<file path="src/rtl/regfile_burst_reader_if.sv">
// Bundles the start/status, register-file read and stream signals of the burst reader.
// The master modport is the reader; the slave modport is the surrounding system.
interface regfile_burst_reader_if #(
    parameter int unsigned AddressWidth  = 6,
    parameter int unsigned RegisterWidth = 16
);
    logic                     Start;
    logic [AddressWidth-1:0]  StartAddress;
    logic [AddressWidth:0]    Count;
    logic                     Busy;
    logic                     Done;
    logic [AddressWidth-1:0]  RfAddress;
    logic [RegisterWidth-1:0] RfReadData;
    logic [RegisterWidth-1:0] OutData;
    logic                     OutValid;
    logic                     OutReady;
    logic                     OutLast;

    modport master (
        input  Start, StartAddress, Count, RfReadData, OutReady,
        output Busy, Done, RfAddress, OutData, OutValid, OutLast
    );

    modport slave (
        output Start, StartAddress, Count, RfReadData, OutReady,
        input  Busy, Done, RfAddress, OutData, OutValid, OutLast
    );
endinterface

</file>
<file path="src/rtl/regfile_burst_reader.sv">
// Sweeps a contiguous register-file range on Start and streams each word out
// over a valid/ready port with backpressure; Done pulses once per burst.
module regfile_burst_reader #(
    parameter int unsigned AddressWidth  = 6,
    parameter int unsigned RegisterWidth = 16
) (
    input  logic                  Clock,
    input  logic                  nReset,
    regfile_burst_reader_if.master bus
);
    localparam int unsigned CountWidth = AddressWidth + 1;

    typedef enum logic [1:0] {
        ST_IDLE,
        ST_STREAM,
        ST_DONE
    } state_e;

    state_e                   state_q, state_d;
    logic [CountWidth-1:0]    remaining_q, remaining_d;
    logic [AddressWidth-1:0]  rf_addr_q, rf_addr_d;
    logic [RegisterWidth-1:0] out_data_q, out_data_d;
    logic                     out_valid_q, out_valid_d;
    logic                     out_last_q, out_last_d;
    logic                     busy_q, busy_d;
    logic                     done_q, done_d;

    logic load_c;
    logic rem_zero_c;

    // Output register is free when empty or being drained this edge.
    assign load_c     = !out_valid_q || bus.OutReady;
    assign rem_zero_c = (remaining_q == '0);

    always_ff @(posedge Clock or negedge nReset) begin
        if (!nReset) begin
            state_q     <= ST_IDLE;
            remaining_q <= '0;
            rf_addr_q   <= '0;
            out_data_q  <= '0;
            out_valid_q <= 1'b0;
            out_last_q  <= 1'b0;
            busy_q      <= 1'b0;
            done_q      <= 1'b0;
        end else begin
            state_q     <= state_d;
            remaining_q <= remaining_d;
            rf_addr_q   <= rf_addr_d;
            out_data_q  <= out_data_d;
            out_valid_q <= out_valid_d;
            out_last_q  <= out_last_d;
            busy_q      <= busy_d;
            done_q      <= done_d;
        end
    end

    always_comb begin
        state_d     = state_q;
        remaining_d = remaining_q;
        rf_addr_d   = rf_addr_q;
        out_data_d  = out_data_q;
        out_valid_d = out_valid_q;
        out_last_d  = out_last_q;
        busy_d      = busy_q;
        done_d      = 1'b0;

        unique case (state_q)
            ST_IDLE: begin
                if (bus.Start) begin
                    if (bus.Count != '0) begin
                        state_d     = ST_STREAM;
                        rf_addr_d   = bus.StartAddress;
                        remaining_d = bus.Count;
                        busy_d      = 1'b1;
                    end else begin
                        // Empty burst completes immediately without emitting beats.
                        state_d = ST_DONE;
                        done_d  = 1'b1;
                    end
                end
            end

            ST_STREAM: begin
                if (load_c && !rem_zero_c) begin
                    out_data_d  = bus.RfReadData;
                    out_valid_d = 1'b1;
                    out_last_d  = (remaining_q == CountWidth'(1));
                    rf_addr_d   = rf_addr_q + AddressWidth'(1);
                    remaining_d = remaining_q - CountWidth'(1);
                end else if (out_valid_q && bus.OutReady) begin
                    out_valid_d = 1'b0;
                    out_last_d  = 1'b0;
                    if (out_last_q) begin
                        state_d = ST_DONE;
                        busy_d  = 1'b0;
                        done_d  = 1'b1;
                    end
                end
            end

            ST_DONE: begin
                state_d = ST_IDLE;
            end

            default: begin
                state_d = ST_IDLE;
            end
        endcase
    end

    assign bus.Busy      = busy_q;
    assign bus.Done      = done_q;
    assign bus.RfAddress = rf_addr_q;
    assign bus.OutData   = out_data_q;
    assign bus.OutValid  = out_valid_q;
    assign bus.OutLast   = out_last_q;

endmodule

</file>
<file path="src/flat_wrapper.sv">
// flat-port wrapper written by rule: the top's interface ports become plain ports
module regfile_burst_reader_flat 
#(
    parameter int unsigned AddressWidth  = 6,
    parameter int unsigned RegisterWidth = 16
)
  (Clock, nReset, bus_Start, bus_StartAddress, bus_Count, bus_RfReadData, bus_OutReady, bus_Busy, bus_Done, bus_RfAddress, bus_OutData, bus_OutValid, bus_OutLast);
  regfile_burst_reader_if #(.AddressWidth(AddressWidth), .RegisterWidth(RegisterWidth)) bus_i ();
  input  logic Clock;
  input  logic nReset;
  input wire logic [$bits(bus_i.Start)-1:0] bus_Start;
  input wire logic [$bits(bus_i.StartAddress)-1:0] bus_StartAddress;
  input wire logic [$bits(bus_i.Count)-1:0] bus_Count;
  input wire logic [$bits(bus_i.RfReadData)-1:0] bus_RfReadData;
  input wire logic [$bits(bus_i.OutReady)-1:0] bus_OutReady;
  output wire logic [$bits(bus_i.Busy)-1:0] bus_Busy;
  output wire logic [$bits(bus_i.Done)-1:0] bus_Done;
  output wire logic [$bits(bus_i.RfAddress)-1:0] bus_RfAddress;
  output wire logic [$bits(bus_i.OutData)-1:0] bus_OutData;
  output wire logic [$bits(bus_i.OutValid)-1:0] bus_OutValid;
  output wire logic [$bits(bus_i.OutLast)-1:0] bus_OutLast;
  assign bus_i.Start = bus_Start;
  assign bus_i.StartAddress = bus_StartAddress;
  assign bus_i.Count = bus_Count;
  assign bus_i.RfReadData = bus_RfReadData;
  assign bus_i.OutReady = bus_OutReady;
  assign bus_Busy = bus_i.Busy;
  assign bus_Done = bus_i.Done;
  assign bus_RfAddress = bus_i.RfAddress;
  assign bus_OutData = bus_i.OutData;
  assign bus_OutValid = bus_i.OutValid;
  assign bus_OutLast = bus_i.OutLast;
  regfile_burst_reader #(.AddressWidth(AddressWidth), .RegisterWidth(RegisterWidth)) u_core (.Clock(Clock), .nReset(nReset), .bus(bus_i));
endmodule
</file>
<file path="config.mk">
export PLATFORM = ihp-sg13g2
export DESIGN_NAME = regfile_burst_reader_flat
export DESIGN_NICKNAME = d
export VERILOG_FILES = /design/src/rtl/regfile_burst_reader_if.sv /design/src/rtl/regfile_burst_reader.sv /design/src/flat_wrapper.sv
export SDC_FILE = /design/constraint.sdc
export NUM_CORES = 1
export LEC_CHECK = 0
export BUFFER_PORTS_ARGS = -buffer_cell sg13g2_buf_4
export CAP_MARGIN = 15
export CORE_MARGIN = 18
export CORE_UTILIZATION = 55
export DETAILED_ROUTE_END_ITERATION = 7
export PLACE_DENSITY = 0.91
export SYNTH_ARGS = -nofsm -noshare
export SYNTH_HDL_FRONTEND = slang
export SYNTH_SLANG_ARGS = --single-unit
</file>
<file path="constraint.sdc">
create_clock -name Clock -period 1.9 [get_ports Clock]
set_input_delay 0.095 -clock Clock [delete_from_list [all_inputs] [get_ports Clock]]
set_output_delay 0.095 -clock Clock [all_outputs]
set_load 0.02 [all_outputs]
</file>
# Yosys cells after proc, flatten, opt, wreduce, memory -nomap -nowiden
# Cells that the tools add are included.
word_totals:
  output_inout_bits: 26
  input_bits: 33
  register_bits: 35
  elab_cells: 62
classes:
  n_reduce_logical: 15
  n_mux: 29
  n_eq_ne: 8
  addsub: 2
op_table:
  columns: ["op", "count"]
  rows:
  - ["7-bit two-way mux", 3]
  - ["6-bit two-way mux", 3]
  - ["7-bit one-hot mux with 2 select lines", 1]
  - ["1-bit two-way mux", 13]
  - ["6-bit one-hot mux with 2 select lines", 1]
  - ["2-bit two-way mux", 5]
  - ["2-bit by 1-bit inequality test with 1-bit output, second input constant", 4]
  - ["4-bit AND reduction", 2]
  - ["7-bit by 1-bit equality test with 1-bit output, second input constant", 1]
  - ["7-bit zero test", 1]
  - ["7-bit nonzero test", 1]
  - ["7-bit by 1-bit subtractor with 7-bit output, second input constant", 1]
  - ["6-bit by 1-bit adder with 6-bit output, second input constant", 1]
  - ["6-bit AND reduction", 1]
  - ["2-bit inequality test, second input constant", 2]
  - ["1-bit one-hot mux with 2 select lines", 2]
  - ["2-bit one-hot mux with 2 select lines", 1]
  - ["2-bit AND reduction", 2]
  - ["2-bit nonzero test", 2]
  - ["2-bit by 1-bit equality test with 1-bit output, second input constant", 1]
  - ["1-bit logical AND", 2]
  - ["1-bit zero test", 2]
  - ["2-bit zero test", 1]
  - ["1-bit logical OR", 1]

# Logic depth before layout (Yosys ltp)
# Gate-level depths: netlist of the first run.
depth:
  word_depth: 5
  mapped_depth: 8
  mapped_depth_nobuf: 5

# Least setup slack after synthesis of the first run
# Ideal clock, no wire load.
synth_timing:
  kind: "flip-flop to flip-flop"
  startpoint: "register u_core.remaining_q[0]"
  endpoint: "register u_core.remaining_q[3]"
  stages_incl_launch_ff: 9
  setup_ns: 0.126
  n_path_buf: 3
  path_slack_ns: 0.797
  t_arrival_ns: 0.977
  period_less_slack_ns: 1.103
  t_required_ns: 1.774
  cell_sequence: "dfrbpq_1 > nor3_2 > a221oi_1 > buf_4 > a21o_1 > buf_4 > buf_8 > o21ai_1 > a22oi_1"
synth_between:
  elab_chain_len: 5
  word_cells_on_any_way: 8
  cone_classes: "add/sub: 1; eq/ne: 1; mux: 2; reduce/logical: 4"
synth_lines:
  columns: ["element", "line_no", "rtl"]
  rows:
  - ["from (decl)", "regfile_burst_reader.sv:20", "logic [CountWidth-1:0] remaining_q, remaining_d;"]
  - ["from (signal assigned)", "regfile_burst_reader.sv:47", "remaining_q <= remaining_d;"]
  - ["branches (longest 5 deep; another with 7-bit by 1-bit subtractor with 7-bit output)", null, null]
# Several ways; the timed one is not identified. The select of a mux whose other input is x is not followed.
# A chain may end at the register's enable or synchronous reset.

# Final worst setup path of the first run
layout_timing:
  startpoint: "register u_core.state_q[0]"
  endpoint: "register u_core.rf_addr_q[3], in the netlist u_core.bus.RfAddress[3]"
layout_between:
  elab_chain_len: 3
  word_cells_on_any_way: 8
  cone_classes: "eq/ne: 4; mux: 1; reduce/logical: 3"
layout_lines:
  columns: ["element", "line_no", "rtl"]
  rows:
  - ["from (decl)", "regfile_burst_reader.sv:19", "state_e state_q, state_d;"]
  - ["from (signal assigned)", "regfile_burst_reader.sv:46", "state_q <= state_d;"]
  - ["2-bit by 1-bit equality test with 1-bit output / 2-bit zero test (equally long branches)", "regfile_burst_reader.sv:67", "unique case (state_q)"]
  - ["2-bit by 1-bit inequality test with 1-bit output (no line) (tied with other cells)", null, null]
  - ["4-bit AND reduction (no line)", null, null]
  - ["to (signal assigned)", "regfile_burst_reader.sv:48", "rf_addr_q <= rf_addr_d;"]
  - ["to (decl)", "regfile_burst_reader.sv:21", "logic [AddressWidth-1:0] rf_addr_q, rf_addr_d;"]
# Parallel ways exist; a longest one is shown, timed or not.

==> results of run 1 <==
[metal layers]
metal   track usage  share of wire  routed length, µm  up-vias
Metal2        0.223           0.53               3600      701
Metal3        0.117           0.42               2840       51
Metal1            -              -                  -      753
Metal5            0              0                  0        -
Metal4      0.00160          0.047                318        0
[cells in the final DEF (no fill, tap or decap), types with 5 or more instances in the layout]
| master | netlist | final |
|---|---|---|
| a21oi_1 | 13 | 13 |
| a22oi_1 | 6 | 6 |
| and2_1 | 6 | 6 |
| buf_1 | 2 | 14 |
| buf_4 | 2 | 67 |
| dfrbpq_1 | 35 | 35 |
| inv_1 | 6 | 11 |
| mux2_1 | 16 | 16 |
| nand2_1 | 11 | 11 |
| nor2_1 | 5 | 5 |
| o21ai_1 | 30 | 30 |
[flip-flops by register name, summed over array words and instances, names as in the netlist]
name	flops
u_core.bus.OutLast	1
u_core.remaining_q	7
u_core.bus.OutData	16
u_core.bus.RfAddress	6
u_core.state_q	2
u_core.bus.OutValid	1
u_core.bus.Busy	1
u_core.bus.Done	1
[kinds of logic (layout without fill, tap and decap cells)]
logic type,Yosys count,count (layout)
multiplexers,16,16
flip-flops,35,35
AND/OR/NAND/NOR,44,44
AO/OA/AOI/OAI,52,52
buffers and inverters,13,92
[power by group through the flow]
stage	combinational, mW	sequential (mW)	clock (mW)
detailed placement	0.918	1.50	0
global route	1.01	1.51	0.398
global placement	0.876	1.48	0
CTS	0.928	1.49	0.364
finish	0.925	1.49	0.355
floorplan	0.459	1.56	0
[worst reg2reg max path: stages (launching register included)]
cell and delay [ns]:
dfrbpq_1 0.23, nand2b_1 0.21, a221oi_1 0.32, a21o_1 0.24
buf_1 0.16, a21oi_1 0.08, a21oi_1 0.08
[cell type report]
cell class                 count  area (µm²)
timing repair buffer          72         943
clock inverter                 5        27.2
fill                         218        1240
multi-input combinational    112        1190
sequential                    35        1710
clock buffer                   9         131
inverter                       6        32.7
[through the flow]
| stage | setup slack, ns | hold WS (ns) | cells | utilization |
|---|---|---|---|---|
| CTS | 0.468 | 0.0473 | 239 | 0.765 |
| detailed placement | 0.513 | 0.287 | 225 | 0.735 |
| finish | 0.457 | 0.0539 | 239 | 0.765 |
| floorplan | 0.797 | 0.192 | 160 | - |
| global route | 0.285 | 0.0281 | 239 | 0.765 |
| global placement | 0.596 | 0.277 | 225 | 0.735 |
[worst max path at each step]
stage                                       from                             endpoint  slack (ns)  cells past startpoint
2_1_floorplan  u_core.remaining_q[0]$_DFFE_PN0P_    u_core.remaining_q[3]$_DFFE_PN0P_        0.80                      8
3_3_place_gp       u_core.state_q[0]$_DFFE_PN0P_  u_core.bus.RfAddress[4]$_DFFE_PN0P_        0.60                      6
3_5_place_dp       u_core.state_q[0]$_DFFE_PN0P_  u_core.bus.RfAddress[3]$_DFFE_PN0P_        0.51                      6
4_1_cts            u_core.state_q[0]$_DFFE_PN0P_  u_core.bus.RfAddress[3]$_DFFE_PN0P_        0.47                      6
5_1_grt            u_core.state_q[0]$_DFFE_PN0P_  u_core.bus.RfAddress[3]$_DFFE_PN0P_        0.29                      6
6_report           u_core.state_q[0]$_DFFE_PN0P_  u_core.bus.RfAddress[3]$_DFFE_PN0P_        0.46                      6
==> reports/summary.txt, run 1 <==
Outcome: completed
Critical path's top delay family: compound AO/OA/AOI/OAI gates
Tot Pwr: 2.77 mW
Largest area contributor in the netlist: dfrbpq_1
Slew headroom: 0.851
CTS tree: built
Setup_tns: 0 ns
Synth unique cells: 26
Syn Area/Cell: 18.9 µm²
FMAX: 693 MHz
Top post-synthesis cells by count: 35 x dfrbpq_1, 30 x o21ai_1, 16 x mux2_1
Final hold vios: 0
NumNets Final: 269
RSZ-0062 raised after global routing: no
Vias in the first global route: 1515
Worst Path Max Fanout: 8
Area fraction in compound gates after synthesis: 0.165
Skew-Pair Late Insertion Delay: 0.23 ns
Largest net degree at the start of global routing: 9
VDD IR-drop max: 6.01 mV
Port Buffers: 58
Antenna cells: 0
First-pass GRT wire length: 10.7 mm
Clock power frac: 0.128
Max-cap violations: 0
Mux share of post-synthesis cell area: 0.0962
Sw Share: 0.290
Area after DPL: 0.00388 mm²
Syn_nets: 193
Min Tclk post-route: 1.44 ns
Critical path class: flop to flop
Reg2Reg Depth: 6
Fin crit share: 0.759
Cell repeated most along the worst path: a21oi_1
Starting Density: 0.572
Top area cells in the synthesized netlist: dfrbpq_1 57%, mux2_1 9.6%, o21ai_1 9.0%
Synthesized netlist cell count: 160
GPL Wtd Cong: 0.562
DRT iter0 DRCs: 124
Detailed Place HPWL: 5.50 mm
Gr usage total: 0.0818
Top cell type's share of synthesized area: 0.568
CTS root buf: buf_4
Internal: 1.97 mW
Sink Count: 35
Antenna Nets Post-Route: 0
Row count: 19
Crit path DAT: 1.54 ns
Simple-gate portion of the synthesized area: 0.132
WP buf/inv: 1
WP data required: 2.00 ns
Seq pwr share: 0.539
# IOs: 59
Reg2Reg Setup Slack: 0.46 ns
DRT Pass-1 Iters: 4
Startpoint Class: flop
# DRC: 0
R2r endpoint: u_core.bus.RfAddress[3]$_DFFE_PN0P_
Die X: 110 µm
Post-synth top flop: dfrbpq_1
Clk_skew: 0.00699 ns
DR vias: 1505
Clock buffer depth: 2
R2R Path Start: u_core.state_q[0]$_DFFE_PN0P_
Die Area: 0.0121 mm²
Slowest cell on crit path: a221oi_1
# setup viols final: 0
Combinational power share: 0.333
Initial antenna violation count: 0
Avg WL per Cell: 28.3 µm
Crit. End Element: flop
Die height: 110 µm
Net switching power: 0.803 mW
Fraction of layout cells with a size suffix above 1: 0.293
FF+latch count, synth: 35
Core footprint: 0.00527 mm²
Max stage delay on crit path: 0.32 ns
Pleak: 112 nW
Seq/Total Area, Yosys: 0.568
Max-slew violation count: 0
Worst-Margin Slew: 0.373 ns
Num CTS Buffers: 9
Crit-path cells: nand2b_1 -> a221oi_1 -> a21o_1 -> buf_1 -> a21oi_1 -> a21oi_1
Pwr dens: 687 mW/mm²
Max-fanout violation count: 0
Largest family of logic cells by synthesized area: compound AO/OA/AOI/OAI gates
Grt ovf: 0
P&R area growth vs syn: 33.7%
Worst hold path type: input port to async pin
H-tree depth: 3
Finished Cell Area: 0.00404 mm²
Routed WL: 6.76 mm
Yosys warnings: 1
Tap cells: 0
Mapped Area: 0.00302 mm²
Hold_buf cts: 0
Clock transition at the registers of the reported paths: 0.04 ns
Setup Buffers After CTS: 0
XOR/XNOR Fraction of Synth Area: 0
Post-CTS sizing: 0
Vias/cell: 6.30
Count leader, synth: dfrbpq_1
Note: power is estimated with default switching activity, not from simulation.
==> run 2: changes to the inputs <==
- CORE_UTILIZATION: 55 -> 46
- PLACE_DENSITY: 0.91 -> 0.82
- clock period: 1.9 -> 1.2 ns (I/O delays scaled with it)
==> reports/summary.txt, run 2 (synthesized netlist as in run 1, its figures left out) <==
Outcome: completed
Clock power frac: 0.127 (about the same)
Max reg flops: 16 (unchanged)
Max-cap violations: 0 (unchanged)
Max stage delay on crit path: 0.20 ns (-0.12 ns)
Cell repeated most along the worst path: o21ai_1
Grt ovf: 0 (unchanged)
Clock transition at the registers of the reported paths: 0.04 ns (about the same)
Antenna cells: 0 (unchanged)
FMAX: 878 MHz (+27%)
P&R area growth vs syn: 39.6%
# fillers: 317 (+45%)
Max-slew violation count: 0 (unchanged)
R2r endpoint: u_core.remaining_q[4]$_DFFE_PN0P_
Final hold vios: 0 (unchanged)
Combinational power share: 0.348 (+0.015)
Avg WL per Cell: 24.2 µm (-14%)
Most frequent cells in the layout: 69 x buf_4, 33 x dfrbpq_1, 30 x o21ai_1
NumNets Final: 286 (+6.3%)
DR vias: 1427 (-5.2%)
Slowest cell on crit path: dfrbpq_2
Crit. End Element: flop
Worst-Margin Slew: 0.242 ns (-0.131 ns)
Reg2Reg Setup Slack: 0.06 ns (-0.40 ns)
Row count: 21 (+2)
Reg2Reg Depth: 6 (unchanged)
Skew-Pair Late Insertion Delay: 0.22 ns (about the same)
Die height: 117 µm (+6.3%)
R2R Path Start: u_core.remaining_q[4]$_DFFE_PN0P_
CP endpoint: u_core.remaining_q[4]$_DFFE_PN0P_
Fraction of layout cells with a size suffix above 1: 0.301 (+0.00789)
Antenna Nets Post-Route: 0 (unchanged)
Slew headroom: 0.904 (+0.0523)
Crit path DAT: 1.23 ns (-0.31 ns)
# setup viols final: 0 (unchanged)
Fin crit share: 0.949 (+0.189)
CTS tree: built
# IOs: 59 (unchanged)
Most common cell after layout, fill and taps aside: buf_4
GPL Wtd Cong: 0.509 (-9.4%)
# DRC: 0 (unchanged)
CTS root buf: buf_4
Crit-path cells: nor4_2 -> a221oi_1 -> a21oi_2 -> buf_1 -> o21ai_1 -> o21ai_1
Worst hold path type: input port to flop
Internal: 3.21 mW (+63%)
Die X: 117 µm (+6.3%)
Initial antenna violation count: 0 (unchanged)
Starting Density: 0.472 (-0.101)
Critical path's top delay family: compound AO/OA/AOI/OAI gates
Core Util, Final: 0.658 (-0.107)
DRT iter0 DRCs: 76 (-39%)
WP data required: 1.29 ns (-0.71 ns)
Clock buffer depth: 2 (unchanged)
DRT Pass-1 Iters: 4 (unchanged)
Startpoint Class: flop
Worst Path Max Fanout: 4 (-4)
Clk_skew: 0.00605 ns (-0.000946 ns)
Net switching power: 1.23 mW (+54%)
Routed WL: 6.21 mm (-8.2%)
Min Tclk post-route: 1.14 ns (-0.304 ns)
Largest net degree at the start of global routing: 9 (unchanged)
WL Metal2: 3.38 mm (-6.3%)
Wire length on Metal4: 49 µm (-85%)
WP buf/inv: 1 (unchanged)
Pleak: 170 nW (+51%)
Crit path from: u_core.remaining_q[4]$_DFFE_PN0P_
WL Metal3: 2.78 mm (-2.0%)
Die Area: 0.0137 mm² (+13%)
Sink Count: 35 (unchanged)
Tap cells: 0 (unchanged)
Pwr dens: 1050 mW/mm² (+53%)
Gr usage total: 0.0653 (-0.0166)
VDD IR-drop max: 7.17 mV (+19%)
Max-fanout violation count: 0 (unchanged)
Vias in the first global route: 1506 (-0.59%)
Vias/cell: 5.57 (-11%)
Detailed Place HPWL: 4.95 mm (-10%)
Seq pwr share: 0.526 (-0.013)
Tot Pwr: 4.44 mW (+60%)
H-tree depth: 3 (unchanged)
Crit path depth: 6 (unchanged)
Core footprint: 0.00640 mm² (+21%)
First-pass GRT wire length: 9.68 mm (-9.6%)
Critical path class: flop to flop
Sw Share: 0.278 (-0.0122)
Num CTS Buffers: 9 (unchanged)
Port Buffers: 58 (unchanged)
## run 2: per-stage QoR
step                hold WS [ns]  worst slack, ns  cell area (µm²)  setup TNS (ns)  instances
floorplan                  0.157           0.0970             3020               0        160
global placement           0.249           0.0229             3980               0        237
detailed placement         0.255          -0.0272             3980          -0.256        237
CTS                       0.0108           0.0277             4140               0        251
global route            0.000310          -0.0114             4210         -0.0168        256
finish                    0.0268           0.0614             4210               0        256
## run 2: how the worst min path moves through the flow
stage	depth (start not counted)	slack, ns	to	startpoint
2_1_floorplan	0	0.16	u_core.bus.Busy$_DFFE_PN0P_	nReset
3_5_place_dp	2	0.25	u_core.bus.OutData[0]$_DFFE_PN0P_	bus_RfReadData[0]
4_1_cts	2	0.01	u_core.bus.OutData[12]$_DFFE_PN0P_	bus_RfReadData[12]
6_report	2	0.03	u_core.bus.OutData[15]$_DFFE_PN0P_	bus_RfReadData[15]
3_3_place_gp	3	0.25	u_core.state_q[0]$_DFFE_PN0P_	bus_Start
5_1_grt	2	0.0003	u_core.bus.OutData[7]$_DFFE_PN0P_	bus_RfReadData[7]
## run 2: power groups by stage
stage / clock network (mW) / registers, mW / logic [mW]
final: 0.563 / 2.34 / 1.55
after CTS: 0.578 / 2.33 / 1.52
after floorplan: 0 / 2.48 / 0.727
after detailed placement: 0 / 2.35 / 1.51
after global placement: 0 / 2.34 / 1.48
after global routing: 0.628 / 2.37 / 1.69
## run 2: timing repair
action                                  in CTS  in global routing
pin swaps                                    0                  2
hold buffers                                 0                  2
setup buffers                                0                  3
endpoints found under the setup margin      15                 26
endpoints found under the hold margin        0                  2
resized for setup                            2                  6
## run 2: per-layer routing
layer | vias to the layer above | track usage | share of wire
Metal1 | 793 | - | -
Metal2 | 622 | 0.164 | 0.54
Metal3 | 12 | 0.105 | 0.45
Metal4 | 0 | 0 | 0.0079
Metal5 | - | 0 | 0
## run 2: layout make-up
class / instances / area, µm² / area share
clock buffer: 9 / 131 / 0.0310
clock inverter: 5 / 27.2 / 0.00646
sequential: 35 / 1720 / 0.408
multi-input combinational: 112 / 1190 / 0.282
inverter: 6 / 32.7 / 0.00775
timing repair buffer: 89 / 1120 / 0.265
